--- config.mk ---
export PLATFORM = asap7
export DESIGN_NAME = lag_pl_input_trunk_credit_flat
export DESIGN_NICKNAME = d
export VERILOG_FILES = /design/src/rtl/lag_pl_input_trunk_credit_if.sv /design/src/rtl/lag_pl_input_trunk_credit.sv /design/src/flat_wrapper.sv
export SDC_FILE = /design/constraint.sdc
export NUM_CORES = 2
export LEC_CHECK = 0
export BUFFER_PORTS_ARGS = -buffer_cell BUFx2_ASAP7_75t_R
export CAP_MARGIN = 20
export CORE_MARGIN = 1.2
export CORE_UTILIZATION = 40
export CORNER = BC
export DETAILED_ROUTE_END_ITERATION = 7
export GPL_TIMING_DRIVEN = 0
export SLEW_MARGIN = 20
export SYNTH_ARGS = -nofsm -noshare
export SYNTH_HDL_FRONTEND = slang
export SYNTH_SLANG_ARGS = --single-unit
--- constraint.sdc ---
# times in ps, capacitances in fF
create_clock -name clk -period 240 [get_ports clk]
set_input_delay 48 -clock clk [delete_from_list [all_inputs] [get_ports clk]]
set_output_delay 48 -clock clk [all_outputs]
set_load 2 [all_outputs]
--- src/rtl/lag_pl_input_trunk_credit_if.sv ---
// lag_pl_input_trunk_credit_if: link-receiver / allocator bundle for one input port's PL trunk.
interface lag_pl_input_trunk_credit_if #(
  parameter int NUM_PLS = 4,
  parameter int BUF_DEPTH = 8,
  parameter int DATA_W = 64
);
  localparam int CNT_W = $clog2(BUF_DEPTH + 1);
  logic [NUM_PLS-1:0] push, tail_in, pop, pl_new_valid;
  logic [NUM_PLS*DATA_W-1:0] data_in, data_out;
  logic [NUM_PLS-1:0] tail_out, empty, full, nearly_full;
  logic [NUM_PLS*CNT_W-1:0] occupancy;
  logic [NUM_PLS*NUM_PLS-1:0] pl_new, allocated_pl;
  logic [NUM_PLS-1:0] allocated_pl_valid, credit_out, err_overflow, err_underflow, err_alloc;
  modport master (
    output push, data_in, tail_in, pop, pl_new, pl_new_valid,
    input data_out, tail_out, empty, full, nearly_full, occupancy, allocated_pl,
    allocated_pl_valid, credit_out, err_overflow, err_underflow, err_alloc
  );
  modport slave (
    input push, data_in, tail_in, pop, pl_new, pl_new_valid,
    output data_out, tail_out, empty, full, nearly_full, occupancy, allocated_pl,
    allocated_pl_valid, credit_out, err_overflow, err_underflow, err_alloc
  );
endinterface

--- src/rtl/lag_pl_input_trunk_credit.sv ---
// lag_pl_input_trunk_credit: per-PL flit FIFOs, output-PL allocation register, credits and sticky errors.
// Define LAG_PL_ALLOC_BYPASS_EN to forward a same-cycle grant straight onto allocated_pl.
module lag_pl_input_trunk_credit #(
  parameter int NUM_PLS = 4,
  parameter int BUF_DEPTH = 8,
  parameter int DATA_W = 64
) (
  input logic clk,
  input logic rst,
  lag_pl_input_trunk_credit_if.slave tr
);
  localparam int CNT_W = $clog2(BUF_DEPTH + 1);
  localparam int PW = $clog2(BUF_DEPTH);
  for (genvar p = 0; p < NUM_PLS; p++) begin : g_pl
    logic [DATA_W:0] mem_q [BUF_DEPTH];
    logic [PW-1:0] rd_q, wr_q;
    logic [CNT_W-1:0] cnt_q;
    logic [NUM_PLS-1:0] apl_q, nw;
    logic [DATA_W:0] head;
    logic av_q, cr_q, eo_q, eu_q, ea_q;
    logic emp, ful, do_pop, do_push, tail_pop, held, bad_grant;
    assign nw = tr.pl_new[p*NUM_PLS +: NUM_PLS];
    assign emp = cnt_q == '0;
    assign ful = cnt_q == CNT_W'(BUF_DEPTH);
    assign do_pop = tr.pop[p] & ~emp;
    assign do_push = tr.push[p] & (~ful | do_pop);
    assign head = emp ? '0 : mem_q[rd_q];
    assign tail_pop = do_pop & head[DATA_W];
    assign bad_grant = tr.pl_new_valid[p] & ((nw == '0) | ((nw & (nw - NUM_PLS'(1))) != '0) | (av_q & ~tail_pop));
`ifdef LAG_PL_ALLOC_BYPASS_EN
    assign held = av_q | tr.pl_new_valid[p];
    assign tr.allocated_pl[p*NUM_PLS +: NUM_PLS] = tr.pl_new_valid[p] ? nw : apl_q;
    assign tr.allocated_pl_valid[p] = held;
`else
    assign held = av_q;
    assign tr.allocated_pl[p*NUM_PLS +: NUM_PLS] = apl_q;
    assign tr.allocated_pl_valid[p] = av_q;
`endif
    assign tr.data_out[p*DATA_W +: DATA_W] = head[DATA_W-1:0];
    assign tr.tail_out[p] = head[DATA_W];
    assign tr.empty[p] = emp;
    assign tr.full[p] = ful;
    assign tr.nearly_full[p] = cnt_q >= CNT_W'(BUF_DEPTH - 1);
    assign tr.occupancy[p*CNT_W +: CNT_W] = cnt_q;
    assign tr.credit_out[p] = cr_q;
    assign tr.err_overflow[p] = eo_q;
    assign tr.err_underflow[p] = eu_q;
    assign tr.err_alloc[p] = ea_q;
    always_ff @(posedge clk)
      if (do_push) mem_q[wr_q] <= {tr.tail_in[p], tr.data_in[p*DATA_W +: DATA_W]};
    // A tail pop releases the held PL and wins over any coincident grant.
    always_ff @(posedge clk or posedge rst)
      if (rst) begin
        rd_q <= '0;
        wr_q <= '0;
        cnt_q <= '0;
        apl_q <= '0;
        av_q <= 1'b0;
        cr_q <= 1'b0;
        eo_q <= 1'b0;
        eu_q <= 1'b0;
        ea_q <= 1'b0;
      end else begin
        rd_q <= rd_q + PW'(do_pop);
        wr_q <= wr_q + PW'(do_push);
        cnt_q <= cnt_q + CNT_W'(do_push) - CNT_W'(do_pop);
        cr_q <= do_pop;
        eo_q <= eo_q | (tr.push[p] & ~do_push);
        eu_q <= eu_q | (tr.pop[p] & emp);
        ea_q <= ea_q | bad_grant | (do_pop & ~held);
        if (tail_pop) begin
          av_q <= 1'b0;
          apl_q <= '0;
        end else if (tr.pl_new_valid[p]) begin
          av_q <= 1'b1;
          apl_q <= nw;
        end
      end
  end
endmodule
--- src/flat_wrapper.sv ---
// flat-port wrapper written by rule: the top's interface ports become plain ports
module lag_pl_input_trunk_credit_flat 
#(
  parameter int NUM_PLS = 4,
  parameter int BUF_DEPTH = 8,
  parameter int DATA_W = 64
)
  (clk, rst, tr_push, tr_data_in, tr_tail_in, tr_pop, tr_pl_new, tr_pl_new_valid, tr_data_out, tr_tail_out, tr_empty, tr_full, tr_nearly_full, tr_occupancy, tr_allocated_pl, tr_allocated_pl_valid, tr_credit_out, tr_err_overflow, tr_err_underflow, tr_err_alloc);
  lag_pl_input_trunk_credit_if #(.NUM_PLS(NUM_PLS), .BUF_DEPTH(BUF_DEPTH), .DATA_W(DATA_W)) tr_i ();
  input logic clk;
  input logic rst;
  input wire logic [$bits(tr_i.push)-1:0] tr_push;
  input wire logic [$bits(tr_i.data_in)-1:0] tr_data_in;
  input wire logic [$bits(tr_i.tail_in)-1:0] tr_tail_in;
  input wire logic [$bits(tr_i.pop)-1:0] tr_pop;
  input wire logic [$bits(tr_i.pl_new)-1:0] tr_pl_new;
  input wire logic [$bits(tr_i.pl_new_valid)-1:0] tr_pl_new_valid;
  output wire logic [$bits(tr_i.data_out)-1:0] tr_data_out;
  output wire logic [$bits(tr_i.tail_out)-1:0] tr_tail_out;
  output wire logic [$bits(tr_i.empty)-1:0] tr_empty;
  output wire logic [$bits(tr_i.full)-1:0] tr_full;
  output wire logic [$bits(tr_i.nearly_full)-1:0] tr_nearly_full;
  output wire logic [$bits(tr_i.occupancy)-1:0] tr_occupancy;
  output wire logic [$bits(tr_i.allocated_pl)-1:0] tr_allocated_pl;
  output wire logic [$bits(tr_i.allocated_pl_valid)-1:0] tr_allocated_pl_valid;
  output wire logic [$bits(tr_i.credit_out)-1:0] tr_credit_out;
  output wire logic [$bits(tr_i.err_overflow)-1:0] tr_err_overflow;
  output wire logic [$bits(tr_i.err_underflow)-1:0] tr_err_underflow;
  output wire logic [$bits(tr_i.err_alloc)-1:0] tr_err_alloc;
  assign tr_i.push = tr_push;
  assign tr_i.data_in = tr_data_in;
  assign tr_i.tail_in = tr_tail_in;
  assign tr_i.pop = tr_pop;
  assign tr_i.pl_new = tr_pl_new;
  assign tr_i.pl_new_valid = tr_pl_new_valid;
  assign tr_data_out = tr_i.data_out;
  assign tr_tail_out = tr_i.tail_out;
  assign tr_empty = tr_i.empty;
  assign tr_full = tr_i.full;
  assign tr_nearly_full = tr_i.nearly_full;
  assign tr_occupancy = tr_i.occupancy;
  assign tr_allocated_pl = tr_i.allocated_pl;
  assign tr_allocated_pl_valid = tr_i.allocated_pl_valid;
  assign tr_credit_out = tr_i.credit_out;
  assign tr_err_overflow = tr_i.err_overflow;
  assign tr_err_underflow = tr_i.err_underflow;
  assign tr_err_alloc = tr_i.err_alloc;
  lag_pl_input_trunk_credit #(.NUM_PLS(NUM_PLS), .BUF_DEPTH(BUF_DEPTH), .DATA_W(DATA_W)) u_core (.clk(clk), .rst(rst), .tr(tr_i));
endmodule
==> metrics <==
DRC=0; Worst Hold Class=primary input to flop; CTS H-tree lvls=3; diodes inserted=0; Crit path max-delay family=buffers and inverters; Seq pwr share=0.339; CP max-delay cell=DFFASRHQNx1; switching share of power=0.342; Yosys warnings=1; crit path kind=flop to output port; Cell Area, Synth=1460 um2; pwr dens=approximately 52000 nW/um2; WP data arrival=335 ps; via/cell ratio=7.69; wire length on M3=~20 mm; worst-margin pin slew=approximately 160 ps; Pre-antenna DRT Iters=7; first-pass GRT wire length=59.7 mm; antenna-violating nets left=0; unrepaired setup endpoints after global routing=true; Clk network pwr share=0.144; DRT Wirelength=a little over 40 mm; switching pwr=~0.031 W; fillers=between 15000 and 20000; Lkg Pwr=1090 nW; cell taking the most area after synthesis=DFFHQNx1; min Tclk post-route=383 ps; Final Power=around 0.09 W; Root Driver=BUFx16f; Area growth syn-to-layout=18.9%; syn_area_per_cell=around 0.13 um2; port bufs=about 610; Setup TNS=-43362 ps; largest net degree at the start of global routing=33; max-cap violation count=0; synth top area cells=DFFHQNx1 42%, NAND2x1 13%, OA21x2 11%; WP buf/inv=5; Die Y=approximately 63 um; vias in the first global route=102000; IO Pins=between 600 and 700; Max Freq=roughly 2600 MHz; clock buffer depth=4; dpl ws=-67.3 ps; CTS tree=built; Int Pwr=0.0591 W; Worst EP required=roughly 190 ps; Netlist cell types=31; share of the synthesized area in the top cell type=0.415; Comb power frac=0.517; DR WL M4=3.82 mm; register area share after synthesis=0.435; Worst VDD drop=~0.019 V; Seq. cell area=635 um2; failing checks=negative setup slack; CTS Buf Count=between 100 and 150; worst skew pair latency=about 100 ps; die area=a little under 4000 um2; final hold vios=0; Final period util=1.60; total gr overflow=0; TritonCTS Sinks=about 2200; FP Rows=223; relative max-transition margin=0.501; commonest non-fill, non-tap cells in the layout=2560 x BUFx2, 2119 x NAND2x1, 2080 x DFFHQNx1; Setup Skew=between 10 and 15 ps; # setup viols final=around 1400; CP max FO=7; Die X=between 60 and 70 um; final slew viol count=0; GRT Util Overall=0.119; layout cell share with drive strength beyond 1=0.433; DRT iter0 DRCs=approximately 2100; Placer Congestion=about 0.59; status=finished, violations left; CORE AREA=approximately 3600 um2; routed vias=113000; Synth Instances=11500; Final nets=14200; CP Launch Type=flop; Worst-path clk slew=about 17 ps; worst-path cell chain=BUFx3 -> BUFx12f -> BUFx12f -> BUFx12f -> OA211x2 -> OR3x1 -> OA211x2 -> BUFx3; multi-input logic area=697 um2; final setup margin=-143 ps; Initial Util=0.402; wire per inst=2.79 um; HPWL after DPL=about 30 mm; wire length on M2=16.0 mm; Synth Register Bits=roughly 2200; ys flop type=DFFHQNx1; CP dominant cell by count=BUFx12f; Max stage delay on crit path=approximately 44 ps; ys async rst share=0.0353; commonest non-fill, non-tap cell in the layout=BUFx2; crit end category=output port
-- cells in the mapped netlist (4+ instances only) --
master	number
NAND2x1	2120
AO31x2	4
XNOR2x2	32
OA21x2	1564
AO21x1	1328
AOI21x1	4
INVx2	4
BUFx6f	106
OR3x1	284
OR2x2	8
INVx1	1133
DFFASRHQNx1	76
OR5x1	4
OAI21x1	8
OA22x2	8
OA31x2	4
BUFx12f	4
BUFx3	37
NOR2x1	776
AND2x2	32
OA211x2	1040
FAx1	4
BUFx2	794
AND3x2	4
AND4x1	20
NAND3x1	4
OR4x1	28
BUFx4f	11
DFFHQNx1	2080
AND3x1	16
-- path summary, 6_finish.rpt --
| kind | start | endpoint | slack (ps) | cells past startpoint |
|---|---|---|---|---|
| max | u_core.g_pl[2].rd_q[0] | tr_data_out[137] | -143 | 8 |
| max reg2reg | u_core.g_pl[3].cnt_q[2] | u_core.g_pl[3].mem_q[7][32] | -23 | 8 |
| max in group asynchronous | rst | u_core.g_pl[1].rd_q[1] | 100 | 9 |
| min | tr_data_in[145] | u_core.g_pl[2].mem_q[6][17] | 22 | 6 |
| min in group asynchronous | rst | u_core.g_pl[2].cnt_q[1] | 34 | 8 |
| min reg2reg | u_core.g_pl[3].mem_q[0][64] | u_core.g_pl[3].mem_q[0][64] | 45 | 2 |
-- worst reg2reg max path: cells and delay by family (launching register included) --
| kind | cells | stage delay [ps] |
|---|---|---|
| AOI/OAI and AO/OA | 2 | 40 |
| buffers and inverters | 3 | 85 |
| DFF | 1 | 41 |
| and+or+nand+nor | 3 | 82 |
-- routing by layer --
metal	part of all wire	GRT usage	vias up
M2	0.39	0.283	62900
M4	0.093	0.0244	757
M7	0.00012	0.000125	-
M5	0.027	0.0207	8
M3	0.49	0.249	6521
M6	0.00012	0	4
M1	-	-	42700
-- layout make-up --
type	instances	area share
buffer	949	0.0560
clock buffer	175	0.0354
clock inverter	39	0.00287
inverter	1137	0.0288
multi-input combinational	7292	0.401
sequential	2156	0.366
tap	671	0.0113
tie	76	0.00191
timing repair buffer	2194	0.0969
-- flip-flops by register name (all words and copies together), names as in the netlist --
name,count
u_core.g_pl.apl_q,16
u_core.g_pl.av_q,4
u_core.g_pl.cnt_q,16
u_core.g_pl.cr_q,4
u_core.g_pl.ea_q,4
u_core.g_pl.eo_q,4
u_core.g_pl.eu_q,4
u_core.g_pl.mem_q,2080
u_core.g_pl.rd_q,12
u_core.g_pl.wr_q,12
-- cell families after synthesis --
logic type      Yosys count  synth area share
fa+ha+maj                 4          0.000559
compound gates         3960             0.275
xor+xnor                 32           0.00351
buf+inv                2089            0.0881
other cells               1         0.0000299
flops                  2156             0.435
simple gates           3296             0.198
-- power by group through the flow --
| stage | combinational [W] | sequential, W | clock (W) |
|---|---|---|---|
| 3_5_place_dp | 0.0428 | 0.0310 | 0 |
| 4_1_cts | 0.0453 | 0.0305 | 0.0130 |
| 6_report | 0.0465 | 0.0305 | 0.0129 |
| 3_3_place_gp | 0.0425 | 0.0309 | 0 |
| 5_1_grt | 0.0482 | 0.0308 | 0.0134 |
| 2_1_floorplan | 0.0349 | 0.0306 | 0 |
-- stage by stage --
| step | hold slack (ps) | cells | area (um2) | utilization |
|---|---|---|---|---|
| detailed placement | 37.3 | 12900 | 1530 | 0.421 |
| global route | 11.9 | 14700 | 1740 | 0.478 |
| CTS | 0.0172 | 14700 | 1720 | 0.475 |
| floorplan | 35.8 | 11600 | 1460 | - |
| global placement | 37.2 | 12900 | 1530 | 0.421 |
| finish | 22.1 | 14700 | 1740 | 0.478 |
-- what timing repair did --
action | in CTS | in global routing
cloned | 22 | 17
resized for setup | 556 | 260
hold endpoints to repair | 2219 | 0
pin swaps | 14 | 13
endpoints found under the setup margin | 1591 | 1926
setup buffers | 39 | 23
hold buffers | 1480 | 0
(Power assumes the default switching activity.)
